<file path="src/rtl/clk_div_pkg.sv">
// Shared types and constants for the glitch-free programmable clock divider.
package clk_div_pkg;
  typedef enum logic [1:0] {IDLE, RUN, PEND} div_state_t;
  localparam int MIN_DIV = 2;
endpackage

</file>
<file path="src/rtl/clk_div_if.sv">
// Config handshake and divided-clock outputs of clk_div_ctrl.
interface clk_div_if #(parameter int CNT_W = 8);
  logic             cfg_valid;
  logic             cfg_ready;
  logic [CNT_W-1:0] cfg_div;
  logic             cfg_stop;
  logic             div_out;
  logic             tick;
  logic             busy;
  logic             cfg_err;

  modport master (output cfg_valid, cfg_div, cfg_stop,
                  input  cfg_ready, div_out, tick, busy, cfg_err);
  modport slave  (input  cfg_valid, cfg_div, cfg_stop,
                  output cfg_ready, div_out, tick, busy, cfg_err);
endinterface

</file>
<file path="src/rtl/clk_div_period_counter.sv">
// Period counter: counts 0..cur_div-1 while enabled, held at 0 otherwise.
module div_period_counter #(
  parameter int CNT_W = 8
) (
  input  logic             clk,
  input  logic             nrst,
  input  logic             en,
  input  logic             load,
  input  logic [CNT_W-1:0] cur_div,
  output logic [CNT_W-1:0] next_cnt,
  output logic             last
);
  logic [CNT_W-1:0] cnt;

  assign last     = en && (cnt == cur_div - CNT_W'(1));
  assign next_cnt = (load || !en || last) ? '0 : cnt + CNT_W'(1);

  always_ff @(posedge clk or negedge nrst)
    if (!nrst) cnt <= '0;
    else       cnt <= next_cnt;
endmodule

</file>
<file path="src/rtl/clk_div_ctrl.sv">
// Divider controller: config handshake, boundary-scheduled ratio changes and
// registered div_out/tick/cfg_err outputs.
module clk_div_ctrl
  import clk_div_pkg::*;
#(
  parameter int CNT_W = 8
) (
  input  logic      clk,
  input  logic      nrst,
  clk_div_if.slave  bus
);
  div_state_t       state, state_n;
  logic [CNT_W-1:0] cur_div, div_n, nxt_div, nxt_div_n, next_cnt;
  logic [CNT_W:0]   half_n;
  logic             nxt_stop, nxt_stop_n;
  logic             load, last, err_n, accept, illegal, run_n;

  assign bus.cfg_ready = (state != PEND);
  assign bus.busy      = (state != IDLE);
  assign accept        = bus.cfg_valid && bus.cfg_ready;
  assign illegal       = !bus.cfg_stop && (bus.cfg_div < CNT_W'(MIN_DIV));

  div_period_counter #(.CNT_W(CNT_W)) u_cnt (
    .clk      (clk),
    .nrst     (nrst),
    .en       (state != IDLE),
    .load     (load),
    .cur_div  (cur_div),
    .next_cnt (next_cnt),
    .last     (last)
  );

  // Changes only take effect on the edge that ends a period (last).
  always_comb begin
    state_n    = state;
    div_n      = cur_div;
    nxt_div_n  = nxt_div;
    nxt_stop_n = nxt_stop;
    load       = 1'b0;
    err_n      = 1'b0;
    unique case (state)
      IDLE: if (accept) begin
        if (illegal) err_n = 1'b1;
        else if (!bus.cfg_stop) begin
          div_n   = bus.cfg_div;
          load    = 1'b1;
          state_n = RUN;
        end
      end
      RUN: if (accept) begin
        if (illegal) err_n = 1'b1;
        else if (last) begin
          if (bus.cfg_stop) state_n = IDLE;
          else begin
            div_n = bus.cfg_div;
            load  = 1'b1;
          end
        end else begin
          nxt_div_n  = bus.cfg_div;
          nxt_stop_n = bus.cfg_stop;
          state_n    = PEND;
        end
      end
      PEND: if (last) begin
        if (nxt_stop) state_n = IDLE;
        else begin
          div_n   = nxt_div;
          load    = 1'b1;
          state_n = RUN;
        end
      end
      default: state_n = IDLE;
    endcase
  end

  // Outputs look one cycle ahead using the counter value and ratio of the next cycle.
  assign run_n  = (state_n != IDLE);
  assign half_n = ({1'b0, div_n} + (CNT_W+1)'(1)) >> 1;

  always_ff @(posedge clk or negedge nrst)
    if (!nrst) begin
      state       <= IDLE;
      cur_div     <= CNT_W'(MIN_DIV);
      nxt_div     <= '0;
      nxt_stop    <= 1'b0;
      bus.div_out <= 1'b0;
      bus.tick    <= 1'b0;
      bus.cfg_err <= 1'b0;
    end else begin
      state       <= state_n;
      cur_div     <= div_n;
      nxt_div     <= nxt_div_n;
      nxt_stop    <= nxt_stop_n;
      bus.div_out <= run_n && ({1'b0, next_cnt} < half_n);
      bus.tick    <= run_n && (next_cnt == div_n - CNT_W'(1));
      bus.cfg_err <= err_n;
    end
endmodule

</file>
<file path="src/flat_wrapper.sv">
// flat-port wrapper written by rule: the top's interface ports become plain ports
module clk_div_ctrl_flat import clk_div_pkg::*;
#(
  parameter int CNT_W = 8
)
  (clk, nrst, bus_cfg_valid, bus_cfg_div, bus_cfg_stop, bus_cfg_ready, bus_div_out, bus_tick, bus_busy, bus_cfg_err);
  clk_div_if #(.CNT_W(CNT_W)) bus_i ();
  input  logic clk;
  input  logic nrst;
  input wire logic [$bits(bus_i.cfg_valid)-1:0] bus_cfg_valid;
  input wire logic [$bits(bus_i.cfg_div)-1:0] bus_cfg_div;
  input wire logic [$bits(bus_i.cfg_stop)-1:0] bus_cfg_stop;
  output wire logic [$bits(bus_i.cfg_ready)-1:0] bus_cfg_ready;
  output wire logic [$bits(bus_i.div_out)-1:0] bus_div_out;
  output wire logic [$bits(bus_i.tick)-1:0] bus_tick;
  output wire logic [$bits(bus_i.busy)-1:0] bus_busy;
  output wire logic [$bits(bus_i.cfg_err)-1:0] bus_cfg_err;
  assign bus_i.cfg_valid = bus_cfg_valid;
  assign bus_i.cfg_div = bus_cfg_div;
  assign bus_i.cfg_stop = bus_cfg_stop;
  assign bus_cfg_ready = bus_i.cfg_ready;
  assign bus_div_out = bus_i.div_out;
  assign bus_tick = bus_i.tick;
  assign bus_busy = bus_i.busy;
  assign bus_cfg_err = bus_i.cfg_err;
  clk_div_ctrl #(.CNT_W(CNT_W)) u_core (.clk(clk), .nrst(nrst), .bus(bus_i));
endmodule
</file>
<file path="config.mk">
export PLATFORM = asap7
export DESIGN_NAME = clk_div_ctrl_flat
export DESIGN_NICKNAME = d
export VERILOG_FILES = /design/src/rtl/clk_div_pkg.sv /design/src/rtl/clk_div_if.sv /design/src/rtl/clk_div_period_counter.sv /design/src/rtl/clk_div_ctrl.sv /design/src/flat_wrapper.sv
export SDC_FILE = /design/constraint.sdc
export NUM_CORES = 1
export LEC_CHECK = 0
export BUFFER_PORTS_ARGS = -buffer_cell BUFx4_ASAP7_75t_R
export CORE_ASPECT_RATIO = 1.5
export CORE_MARGIN = 2
export CORE_UTILIZATION = 27
export CORNER = BC
export DETAILED_ROUTE_END_ITERATION = 10
export SETUP_SLACK_MARGIN = 30.0
export SLEW_MARGIN = 20
export SYNTH_ARGS = -nofsm -noshare
export SYNTH_HDL_FRONTEND = slang
export SYNTH_SLANG_ARGS = --single-unit
</file>
<file path="constraint.sdc">
# times in ps, capacitances in fF
create_clock -name clk -period 470 [get_ports clk]
set_input_delay 47 -clock clk [delete_from_list [all_inputs] [get_ports clk]]
set_output_delay 47 -clock clk [all_outputs]
set_load 5 [all_outputs]
</file>
# == Yosys cells after proc, flatten, opt, wreduce, memory -nomap -nowiden ==
# Index checks and enable logic that the tools add are counted.
# totals
reg_bits,30
output_inout_bits,5
elab_cells,67
# classes
n_mux,32
n_reduce_logical,14
order_cmp,2
eq_ne,5
bitwise,2
add_sub_neg,4
# ops
cell,count
$mux W8,9
$pmux W8 S3,1
$eq A8 B8 Y1,2
$mux W2,8
$sub A8 B1 Y8 const B,2
$mux W1,12
$add A8 B1 Y9 const B,1
$add A8 B1 Y8 const B,1
$lt A8 B2 Y1 const B,1
$lt A8 B8 Y1,1
$pmux W2 S3,1
$logic_and A1 B1 Y1,5
$reduce_and A4 Y1,1
$reduce_bool A2 Y1,2
$pmux W1 S3,1
$eq A2 B1 Y1 const B,1
$eq A2 B2 Y1 const B,1
$logic_not A1 Y1,2
$logic_not A2 Y1,1
$logic_or A1 B1 Y1,2
$ne A2 B2 Y1 const B,1
$not A1 Y1,2
$reduce_or A2 Y1,1

# == Longest topological paths before layout ==
# Gate-level depths: netlist of the first run.
# depth
depth_word,12
ltp_mapped,16

# == Hierarchy ==
# Synthesis of the first run repeated with hierarchy kept, for this count alone.
# hier_totals
hier_cells,283
hier_area_um2,38.200
# modules_own_cells
mod,instances,area_each_um2,cells_each,seq_area_each_um2
clk_div_ctrl,1,27.848,215,8.340
div_period_counter,1,10.352,68,3.033

# == Worst setup path after synthesis of the first run ==
# OpenSTA, ideal clock, no wires.
# synth_timing
kind,register -> register
from,register u_core.cur_div[1]
to,register u_core.bus.div_out (netlist name)
stages_incl_launch_ff,16
path_slack_ps,78.1
arrival_ps,377.2
setup_time_ps,14.8
synth_period_minus_slack_ps,391.9
path_cell_list,DFFASRHQNx1 > XOR2x2 > OR3x1 > OA21x2 > OR3x1 > BUFx6f > OR4x1 > BUFx3 > OAI21x1 > AOI221x1 > INVx4 > AND5x2 > AO21x1 > OA21x2 > OA222x2 > OA211x2
# synth_lines
element,line,text
start: declaration,clk_div_ctrl.sv:13,"logic [CNT_W-1:0] cur_div, div_n, nxt_div, nxt_div_n, next_cnt;"
start signal: assignment,clk_div_ctrl.sv:83,cur_div <= CNT_W'(MIN_DIV);
start signal: assignment,clk_div_ctrl.sv:91,cur_div <= div_n;
$sub A8 B1 Y8,clk_div_period_counter.sv:15,assign last = en && (cnt == cur_div - CNT_W'(1));
$eq A8 B8 Y1,clk_div_period_counter.sv:15,
$logic_and A1 B1 Y1,clk_div_period_counter.sv:15,
$mux W8,clk_div_ctrl.sv:52,else if (last) begin
$mux W8,clk_div_ctrl.sv:51,if (illegal) err_n = 1'b1;
$mux W8,clk_div_ctrl.sv:50,RUN: if (accept) begin
$pmux W8 S3 (*),clk_div_ctrl.sv:41,unique case (state)
net u_core.div_n[1],clk_div_ctrl.sv:13,
$add A8 B1 Y9 (*),clk_div_ctrl.sv:78,"assign half_n = ({1'b0, div_n} + (CNT_W+1)'(1)) >> 1;"
$lt A8 B8 Y1 (*),clk_div_ctrl.sv:94,"bus.div_out <= run_n && ({1'b0, next_cnt} < half_n);"
$logic_and A1 B1 Y1 (*),clk_div_ctrl.sv:94,
# The timed path passes the listed nets; every way through them passes the cells marked *.
# A chain may end at the register's enable or synchronous reset.

# == Worst setup path after layout of the first run ==
# layout_timing
from,register u_core.cur_div[1]
to,register u_core.bus.div_out (netlist name)
# layout_lines
element,line
$sub A8 B1 Y8 (*),clk_div_period_counter.sv:15
$eq A8 B8 Y1 (*),clk_div_period_counter.sv:15
$logic_and A1 B1 Y1 (*),clk_div_period_counter.sv:15
$mux W8,clk_div_ctrl.sv:52
$mux W8,clk_div_ctrl.sv:51
$mux W8,clk_div_ctrl.sv:50
$pmux W8 S3 (*),clk_div_ctrl.sv:41
net u_core.div_n[3],clk_div_ctrl.sv:13
$add A8 B1 Y9 (*),clk_div_ctrl.sv:78
$lt A8 B8 Y1 (*),clk_div_ctrl.sv:94
$logic_and A1 B1 Y1 (*),clk_div_ctrl.sv:94
# Marks and branches as above.

==> results of run 1 <==
## area by class of cell
type	instances	share of cell area, %
Sequential cell	30	24.2
Tie cell	30	2.80
Clock buffer	8	2.11
Timing Repair Buffer	22	4.72
Multi-Input combinational cell	221	55.0
Tap cell	108	6.71
Inverter	45	4.38
## worst paths after layout
path | to | slack [ps] | cells after the start
setup / recovery | u_core.bus.div_out | 47 | 13
hold / removal | u_core.nxt_div[5] | 14 | 1
setup reg to reg | u_core.bus.div_out | 47 | 13
hold reg to reg | u_core.nxt_div[6] | 49 | 2
max in group asynchronous | u_core.cur_div[1] | 423 | 1
min in group clk | u_core.bus.cfg_err | 22 | 2
## cell usage after synthesis, drive strengths merged
master	instances	area, um^2
AOI22	2	0.292
OR2	10	0.933
AO221	4	0.583
TIEHI	1	0.0437
AO31	1	0.233
AO33	1	0.146
XOR2	8	1.28
OA31	1	0.219
AOI221	5	1.02
OR3	17	1.49
NOR2	7	0.612
AND5	5	0.933
OA222	1	0.175
AND2	11	0.962
NOR3	2	0.452
OA21	21	2.14
XNOR2	18	2.90
OR4	9	0.933
DFFASRHQN	30	11.4
AND3	13	1.14
AO32	1	0.117
NAND3	4	0.642
OA221	2	0.467
NAND2	28	2.57
INV	45	2.06
OR5	2	0.233
OA22	2	0.292
AOI21	6	0.700
AO22	3	0.394
OA211	10	1.17
AO21	13	1.15
MAJ	1	0.131
BUF	10	0.889
AND4	3	0.335
OAI21	10	1.17
## per-stage QoR
stage / setup WS, ps / hold WS (ps) / total power [W] / std cells
2_1_floorplan: 78.1 / 21.2 / 0.000706 / 336
3_3_place_gp: 47.1 / 48.0 / 0.000761 / 452
3_5_place_dp: 41.5 / 49.3 / 0.000765 / 452
4_1_cts: 37.0 / 14.6 / 0.000852 / 460
5_1_grt: 34.6 / 13.0 / 0.000899 / 464
6_report: 47.0 / 14.1 / 0.000868 / 464
## routing by layer
metal	vias up	global-route usage (%)	wire length, um	part of all wire (%)
M7	-	0	0	0
M6	0	0	0	0
M5	0	1.94	40	4.6
M4	28	0.551	36	4.1
M3	103	9.78	513	59
M2	1616	7.07	283	32
M1	1142	-	-	-
## power by group through the flow
stage | clock network (W) | registers [W] | logic (W)
5_1_grt | 0.0000903 | 0.000171 | 0.000637
3_3_place_gp | 0 | 0.000171 | 0.000590
2_1_floorplan | 0 | 0.000167 | 0.000539
4_1_cts | 0.0000877 | 0.000170 | 0.000595
3_5_place_dp | 0 | 0.000172 | 0.000593
6_report | 0.0000865 | 0.000169 | 0.000612
## flip-flops by register name (all words and copies together), names as in the netlist
signal,flops
u_core.nxt_div,8
u_core.cur_div,8
u_core.bus.div_out,1
u_core.bus.tick,1
u_core.nxt_stop,1
u_core.u_cnt.cnt,8
u_core.state,2
u_core.bus.cfg_err,1
## timing repair
action	4_1_cts	5_1_grt
resized for setup	0	1
setup buffers	0	4
endpoints found under the setup margin	0	2
## logic make-up (layout without fill, tap and decap cells)
logic type,count (synthesis),in the layout,synth area share (%)
other,1,30,0.109
XOR/XNOR,26,26,10.4
flip-flops,30,30,28.3
adder cells (fa/ha/maj),1,1,0.327
AO/OA/AOI/OAI,83,83,25.6
AND/OR/NAND/NOR,111,111,27.9
buffers and inverters,55,75,7.33
## critical path, cell delays in order (launching register included)
cell and delay, ps:
DFFASRHQNx1 57, XOR2x2 30, OR3x1 21, OA21x2 13
OR3x1 40, OR4x2 52, OAI21x1 14, AOI221x1 22
INVx1 29, AND5x2 45, OA211x2 24, NOR2x1 10
OR4x1 26, OA211x2 28
==> impl_metrics.json, run 1 <==
{
  "fmax_mhz": 2360,
  "cts_root_buffer": "BUFx4",
  "die-area_um2": 264,
  "stdcell_area_um2": 46.9,
  "viasPerCell": 6.23,
  "place_area_um2": 45.5,
  "r2r_start": "u_core.cur_div[1]",
  "vias": 2889,
  "grt.total_usage_pct": 4.06,
  "syn_area_per_cell_um2": 0.131,
  "coreArea_um2": 144,
  "timing.slew.headroom_pct": 78.6,
  "layout_common_cells": "INVx1 (41), DFFASRHQNx1 (30), TIEHIx1 (30)",
  "cts-hold-fix-buffers": 0,
  "rsz0062_at_grt": "false",
  "tightest_slew_ps": 68.3,
  "hp-class": "in2async",
  "switching_share_pct": 44.8,
  "clk_latency_ps": 41,
  "firstDrtPassIters": 4,
  "timing.final.hold_violations": 0,
  "p_comb_share_pct": 70.5,
  "dieHeight_um": 18.9,
  "multiInputGateArea_um2": 25.8,
  "drt_iter0_drc": 53,
  "cts_buffers": 5,
  "seqPwrFrac_pct": 19.5,
  "regArea_um2": 11.4,
  "num_rows": 54,
  "drive_gt1_share_pct": 36.5,
  "grt_remaining_overflow": 0,
  "hpwl_um": 713,
  "routabilityCongestion": 0.552,
  "path_clk_slew_ps": 15,
  "p_int_w": 0.000479,
  "first_global_vias": 2797,
  "setup-tns-final_ps": 0,
  "worstPathRequired_ps": 507,
  "h-tree-depth": 2,
  "period_share_pct": 90.0,
  "cap_violations": 0,
  "drc": 0,
  "routed_wl_um": 874,
  "outcome": "complete, no violations",
  "num_antenna_cells": 0,
  "wl_per_cell_um": 1.88,
  "clkPwrFrac_pct": 10.0,
  "crit_type": "reg2reg",
  "fillers": 684,
  "irDropWorstVdd_mv": 3.69,
  "powerDensity_nw_per_um2": 18500,
  "final_common_cell": "INVx1",
  "worstSetupEndpointType": "flip-flop",
  "dieWidth_um": 14.0,
  "cts_tree": "done",
  "fin_nets": 367,
  "clock_sinks": 30,
  "path_max_fanout": 10,
  "yosysWarnings": 1,
  "cp.arrival_ps": 460,
  "grt_pass1_wl_um": 1380,
  "synth_cells": 307,
  "syn2layout_area_growth_pct": 16.8,
  "report.final.setup_viol": 0,
  "yosysSeqAreaShare_pct": 28.3,
  "period_minus_slack_ps": 423,
  "critPathLaunchType": "flip-flop",
  "critical_path.startpoint": "u_core.cur_div[1]",
  "slew_viol_final": 0,
  "ant_nets": 0,
  "p_leak_nw": 25.4,
  "ioPinCount": 17,
  "synth-seq-cells": 30,
  "cts_buffer_depth": 2,
  "yosysUniqueCellTypes": 47,
  "finish.utilization_pct": 32.6,
  "portBuffers": 16,
  "grt_max_degree": 31,
  "power_switching_w": 0.000389,
  "skew_ps": 2.32,
  "synth_area_um2": 40.2,
  "start_util_pct": 27.9
}
(Power assumes the default switching activity.)
==> run 2: changes to the inputs <==
--- a/config.mk
+++ b/config.mk
@@ -8,9 +8,10 @@
 export BUFFER_PORTS_ARGS = -buffer_cell BUFx4_ASAP7_75t_R
 export CORE_ASPECT_RATIO = 1.5
 export CORE_MARGIN = 2
-export CORE_UTILIZATION = 27
+export CORE_UTILIZATION = 60
 export CORNER = BC
 export DETAILED_ROUTE_END_ITERATION = 10
+export PLACE_DENSITY = 0.81
 export SETUP_SLACK_MARGIN = 30.0
 export SLEW_MARGIN = 20
 export SYNTH_ARGS = -nofsm -noshare
==> run 2 against run 1 <==
Against the previous run: critical path depth did not move; maximum frequency shrank 1.4%; power is 5.0% lower; global-route usage is 2.5 points higher; worst setup slack worse by 6.1 ps; flip-flop and latch count unchanged; non-clock buffer count down 1; die area decreased by 43%; combinational power shrank 2%; highest routed layer unchanged.
==> impl_metrics.json, run 2 (same netlist as run 1, synthesis figures left out) <==
{
  "cap_violations": 0,
  "top_regs": "u_core.cur_div: 8 flops, u_core.nxt_div: 8 flops, u_core.u_cnt.cnt: 8 flops",
  "fin_nets": 366,
  "num_antenna_cells": 0,
  "layout_common_cells": "INVx1 (41), DFFASRHQNx1 (30), TIEHIx1 (30)",
  "critPathLaunchType": "flip-flop",
  "routabilityCongestion": 0.561,
  "clk_latency_ps": 37,
  "worstPathRequired_ps": 493,
  "h-tree-depth": 2,
  "fillers": 366,
  "drc": 0,
  "final_common_cell": "INVx1",
  "period_minus_slack_ps": 429,
  "cts_tree": "done",
  "drive_gt1_share_pct": 35.7,
  "start_util_pct": 62.7,
  "multiInputGateArea_um2": 25.8,
  "drt_iter0_drc": 72,
  "cts_buffer_depth": 2,
  "num_rows": 36,
  "slew_viol_final": 0,
  "viasPerCell": 7.05,
  "layout_setup_ws_ps": 40.9,
  "vias": 2995,
  "coreArea_um2": 64.0,
  "die-area_um2": 150,
  "powerDensity_nw_per_um2": 18200,
  "rr_endpoint": "u_core.bus.div_out",
  "crit_type": "reg2reg",
  "rsz0062_at_grt": "false",
  "tightest_slew_ps": 79.8,
  "cp.arrival_ps": 452,
  "first_global_vias": 2768,
  "cts_resized": 0,
  "r2r_start": "u_core.cur_div[1]",
  "outcome": "complete, no violations",
  "cts_buffers": 5,
  "post-place-cells": 417,
  "firstDrtPassIters": 4,
  "timing.final.hold_violations": 0,
  "dieWidth_um": 10.7,
  "path_max_fanout": 10,
  "clock_sinks": 30,
  "portBuffers": 16,
  "rrSetupSlack_ps": 41,
  "path_clk_slew_ps": 20,
  "cts_root_buffer": "BUFx2",
  "grt_pass1_wl_um": 1290,
  "total_power_w": 0.000824,
  "fmax_mhz": 2330,
  "timing.slew.headroom_pct": 75.1,
  "pre_cts_ws_ps": 44.3,
  "hp-class": "in2async",
  "irDropWorstVdd_mv": 3.33,
  "reg2regPathDepth": 13,
  "p_leak_nw": 24.8,
  "grt.total_usage_pct": 6.59,
  "worstSetupEndpointType": "flip-flop",
  "wl_per_cell_um": 1.90,
  "dieHeight_um": 14.0,
  "ant_nets": 0,
  "routed_wl_um": 806,
  "instances_no_fill": 425,
  "skew_ps": 3.07,
  "ioPinCount": 17,
  "grt_max_degree": 31,
  "grt_remaining_overflow": 0,
  "regArea_um2": 11.4,
  "report.final.setup_viol": 0,
  "syn2layout_area_growth_pct": 12.8,
  "period_share_pct": 91.3,
  "setup-tns-final_ps": 0,
  "hpwl_um": 638
}
## run 2: repair_timing
action                                 4_1_cts  5_1_grt
setup buffers                                0        2
setup endpoints to repair                    0        1
hold buffers                                 0        0
endpoints found under the hold margin        0        0
## run 2: stage by stage
step | util, % | instance area [um^2] | hold slack, ps
floorplan | - | 41.4 | 21.2
global placement | 69.6 | 44.5 | 48.2
detailed placement | 69.6 | 44.5 | 48.6
CTS | 70.4 | 45.1 | 17.9
global route | 70.8 | 45.3 | 15.1
finish | 70.8 | 45.3 | 16.9
## run 2: area by class of cell
class                           instances  share of cell area [%]
Multi-Input combinational cell        221                    56.9
Tap cell                               72                    4.63
Clock buffer                            6                    1.19
Inverter                               45                    4.54
Tie cell                               30                    2.90
Timing Repair Buffer                   21                    4.70
Sequential cell                        30                    25.1
## run 2: worst max path at each step
stage                           start            endpoint  slack (ps)  depth (start not counted)
global route        u_core.cur_div[1]  u_core.bus.div_out          31                         13
finish              u_core.cur_div[1]  u_core.bus.div_out          41                         13
global placement    u_core.cur_div[1]  u_core.bus.div_out          50                         13
detailed placement  u_core.cur_div[1]  u_core.bus.div_out          44                         13
floorplan           u_core.cur_div[1]  u_core.bus.div_out          78                         15
CTS                 u_core.cur_div[1]  u_core.bus.div_out          39                         13
## run 2: routing by layer
metal  up-vias  track usage, %  wire length, um
M7           -               0                0
M6           0               0                0
M5           0            2.13               26
M4          27           0.983               57
M3         154            15.8              463
M2        1677            12.5              258
M1        1137               -                -
## run 2: worst max-delay path, stage by stage (launching register included)
cell	delay (ps)
DFFASRHQNx1	59
XOR2x2	30
OR3x1	21
OA21x2	12
OR3x1	40
OR4x1	56
OAI21x1	16
AOI221x1	23
INVx1	30
AND5x2	45
AO21x1	18
OA21x2	15
OA222x2	25
OA211x2	19
## run 2: power breakdown
| part | total [W] | switching, W | leakage, nW | internal, W |
|---|---|---|---|---|
| clock | 0.0000554 | 0.0000315 | 0.370 | 0.0000239 |
| combinational | 0.000600 | 0.000313 | 21.1 | 0.000287 |
| sequential | 0.000169 | 0.0000364 | 3.36 | 0.000132 |
==> run 3: changes to the inputs <==
--- a/config.mk
+++ b/config.mk
@@ -10,8 +10,10 @@
 export CORE_MARGIN = 2
 export CORE_UTILIZATION = 60
 export CORNER = BC
+export CTS_CLUSTER_SIZE = 28
 export DETAILED_ROUTE_END_ITERATION = 10
-export PLACE_DENSITY = 0.81
+export PLACE_DENSITY = 0.91
+export RECOVER_POWER = 25
 export SETUP_SLACK_MARGIN = 30.0
 export SLEW_MARGIN = 20
 export SYNTH_ARGS = -nofsm -noshare
==> run 3 against run 2 <==
Against the previous run: utilization is 0.46 points higher; sequential share of layout area is 0.16 points lower; combinational power hardly changed; via count is 0.43% lower; die area stayed put; sequential power hardly changed; non-clock buffer count stayed put; power is 2.4% higher; clock skew is 0.13 ps higher.
==> impl_metrics.json, run 3 (same netlist as run 1, synthesis figures left out) <==
{
  "outcome": "complete, no violations",
  "dieWidth_um": 10.7,
  "first_global_vias": 2822,
  "final_common_cell": "INVx1",
  "cts_tree": "done",
  "ioPinCount": 17,
  "h-tree-depth": 2,
  "viasPerCell": 6.98,
  "grt.total_usage_pct": 6.64,
  "syn2layout_area_growth_pct": 13.5,
  "hp-class": "in2async",
  "grt_pass1_wl_um": 1300,
  "worstSetupEndpointType": "flip-flop",
  "cpPeakStageDelay_ps": 59,
  "portBuffers": 16,
  "layout_setup_ws_ps": 42.1,
  "path_clk_slew_ps": 23,
  "start_util_pct": 62.7,
  "worstPathRequired_ps": 494,
  "cts_buffer_depth": 2,
  "critPathLaunchType": "flip-flop",
  "routabilityCongestion": 0.585,
  "routed_wl_um": 813,
  "dieHeight_um": 14.0,
  "top_regs": "u_core.cur_div: 8 flops, u_core.nxt_div: 8 flops, u_core.u_cnt.cnt: 8 flops",
  "cp.arrival_ps": 452,
  "regArea_um2": 11.4,
  "cts_buffers": 5,
  "num_antenna_cells": 0,
  "crit_type": "reg2reg",
  "timing.final.hold_violations": 0,
  "timing.slew.headroom_pct": 69.2,
  "rsz0062_at_grt": "false",
  "path_max_fanout": 10,
  "crit_chain": "XOR2x2 -> OR3x1 -> OA21x2 -> OR3x1 -> OR4x1 -> OAI21x1 -> AOI221x1 -> INVx1 -> AND5x2 -> AO21x1 -> OA21x2 -> OA222x2 -> OA211x2",
  "grt_max_degree": 31,
  "stdcell_area_um2": 45.6,
  "place_area_um2": 44.5,
  "drive_gt1_share_pct": 36.1,
  "critPathSlowestCell": "DFFASRHQNx1",
  "layout_common_cells": "INVx1 (41), DFFASRHQNx1 (30), TIEHIx1 (30)",
  "fillers": 313,
  "cts-hold-fix-buffers": 0,
  "pre_cts_ws_ps": 44.6,
  "ant_nets": 0,
  "powerDensity_nw_per_um2": 18500,
  "firstDrtPassIters": 4,
  "wl_per_cell_um": 1.90,
  "critPathBufInv": 1,
  "fin_nets": 366,
  "clk_latency_ps": 38,
  "grt_remaining_overflow": 0,
  "cts_root_buffer": "BUFx2",
  "report.final.setup_viol": 0,
  "clock_sinks": 30,
  "hpwl_um": 648,
  "num_rows": 36,
  "skew_ps": 3.20,
  "total_power_w": 0.000844,
  "tightest_slew_ps": 98.5,
  "coreArea_um2": 64.0,
  "fmax_mhz": 2340,
  "path_delay_family": "simple AND/OR/NAND/NOR gates",
  "die-area_um2": 150,
  "period_minus_slack_ps": 428,
  "drc": 0,
  "setup-tns-final_ps": 0,
  "slew_viol_final": 0,
  "irDropWorstVdd_mv": 3.81,
  "vias": 2982,
  "period_share_pct": 91.0,
  "multiInputGateArea_um2": 25.8,
  "drt_iter0_drc": 99,
  "p_leak_nw": 25.1,
  "cap_violations": 0
}
[run 3: metrics by stage]
| step | std cells | hold WS [ps] | utilization [%] |
|---|---|---|---|
| 2_1_floorplan | 336 | 21.2 | - |
| 3_3_place_gp | 417 | 48.6 | 69.6 |
| 3_5_place_dp | 417 | 48.9 | 69.6 |
| 4_1_cts | 425 | 16.1 | 70.9 |
| 5_1_grt | 427 | 23.2 | 71.2 |
| 6_report | 427 | 21.7 | 71.2 |
[run 3: per-layer routing]
| metal | vias to the layer above | routed length (um) | track usage, % | share of wire, % |
|---|---|---|---|---|
| M1 | 1140 | - | - | - |
| M4 | 36 | 55 | 0.737 | 6.8 |
| M6 | 0 | 0 | 0 | 0 |
| M5 | 0 | 40 | 2.73 | 4.9 |
| M7 | - | 0 | 0 | 0 |
| M3 | 171 | 462 | 15.8 | 57 |
| M2 | 1635 | 255 | 12.4 | 31 |
[run 3: where the power goes]
group / switching, W / internal, W / total (W)
Clock: 0.0000357 / 0.0000395 / 0.0000752
Combinational: 0.000314 / 0.000287 / 0.000601
Sequential: 0.0000358 / 0.000132 / 0.000168
Total: 0.000385 / 0.000459 / 0.000844
[run 3: final cells by class]
| type | count | area share [%] |
|---|---|---|
| Multi-Input combinational cell | 221 | 56.6 |
| Sequential cell | 30 | 24.9 |
| Tap cell | 72 | 4.60 |
| Inverter | 45 | 4.51 |
| Clock inverter | 1 | 0.192 |
| Timing Repair Buffer | 21 | 4.60 |
| Tie cell | 30 | 2.88 |
| Clock buffer | 7 | 1.69 |
[run 3: timing repair]
action,in CTS,in global routing
gates resized for setup,0,0
setup buffers,0,2
endpoints found under the setup margin,0,1
[run 3: path summary, 6_finish.rpt]
path | startpoint | to | slack, ps | cells past startpoint
setup / recovery | u_core.cur_div[1] | u_core.bus.div_out | 42 | 13
hold / removal | nrst | u_core.nxt_div[6] | 22 | 1
setup reg to reg | u_core.cur_div[1] | u_core.bus.div_out | 42 | 13
hold reg to reg | u_core.nxt_div[6] | u_core.nxt_div[6] | 49 | 2
max in group asynchronous | nrst | u_core.cur_div[1] | 401 | 1
min in group clk | bus_cfg_valid | u_core.bus.cfg_err | 25 | 2
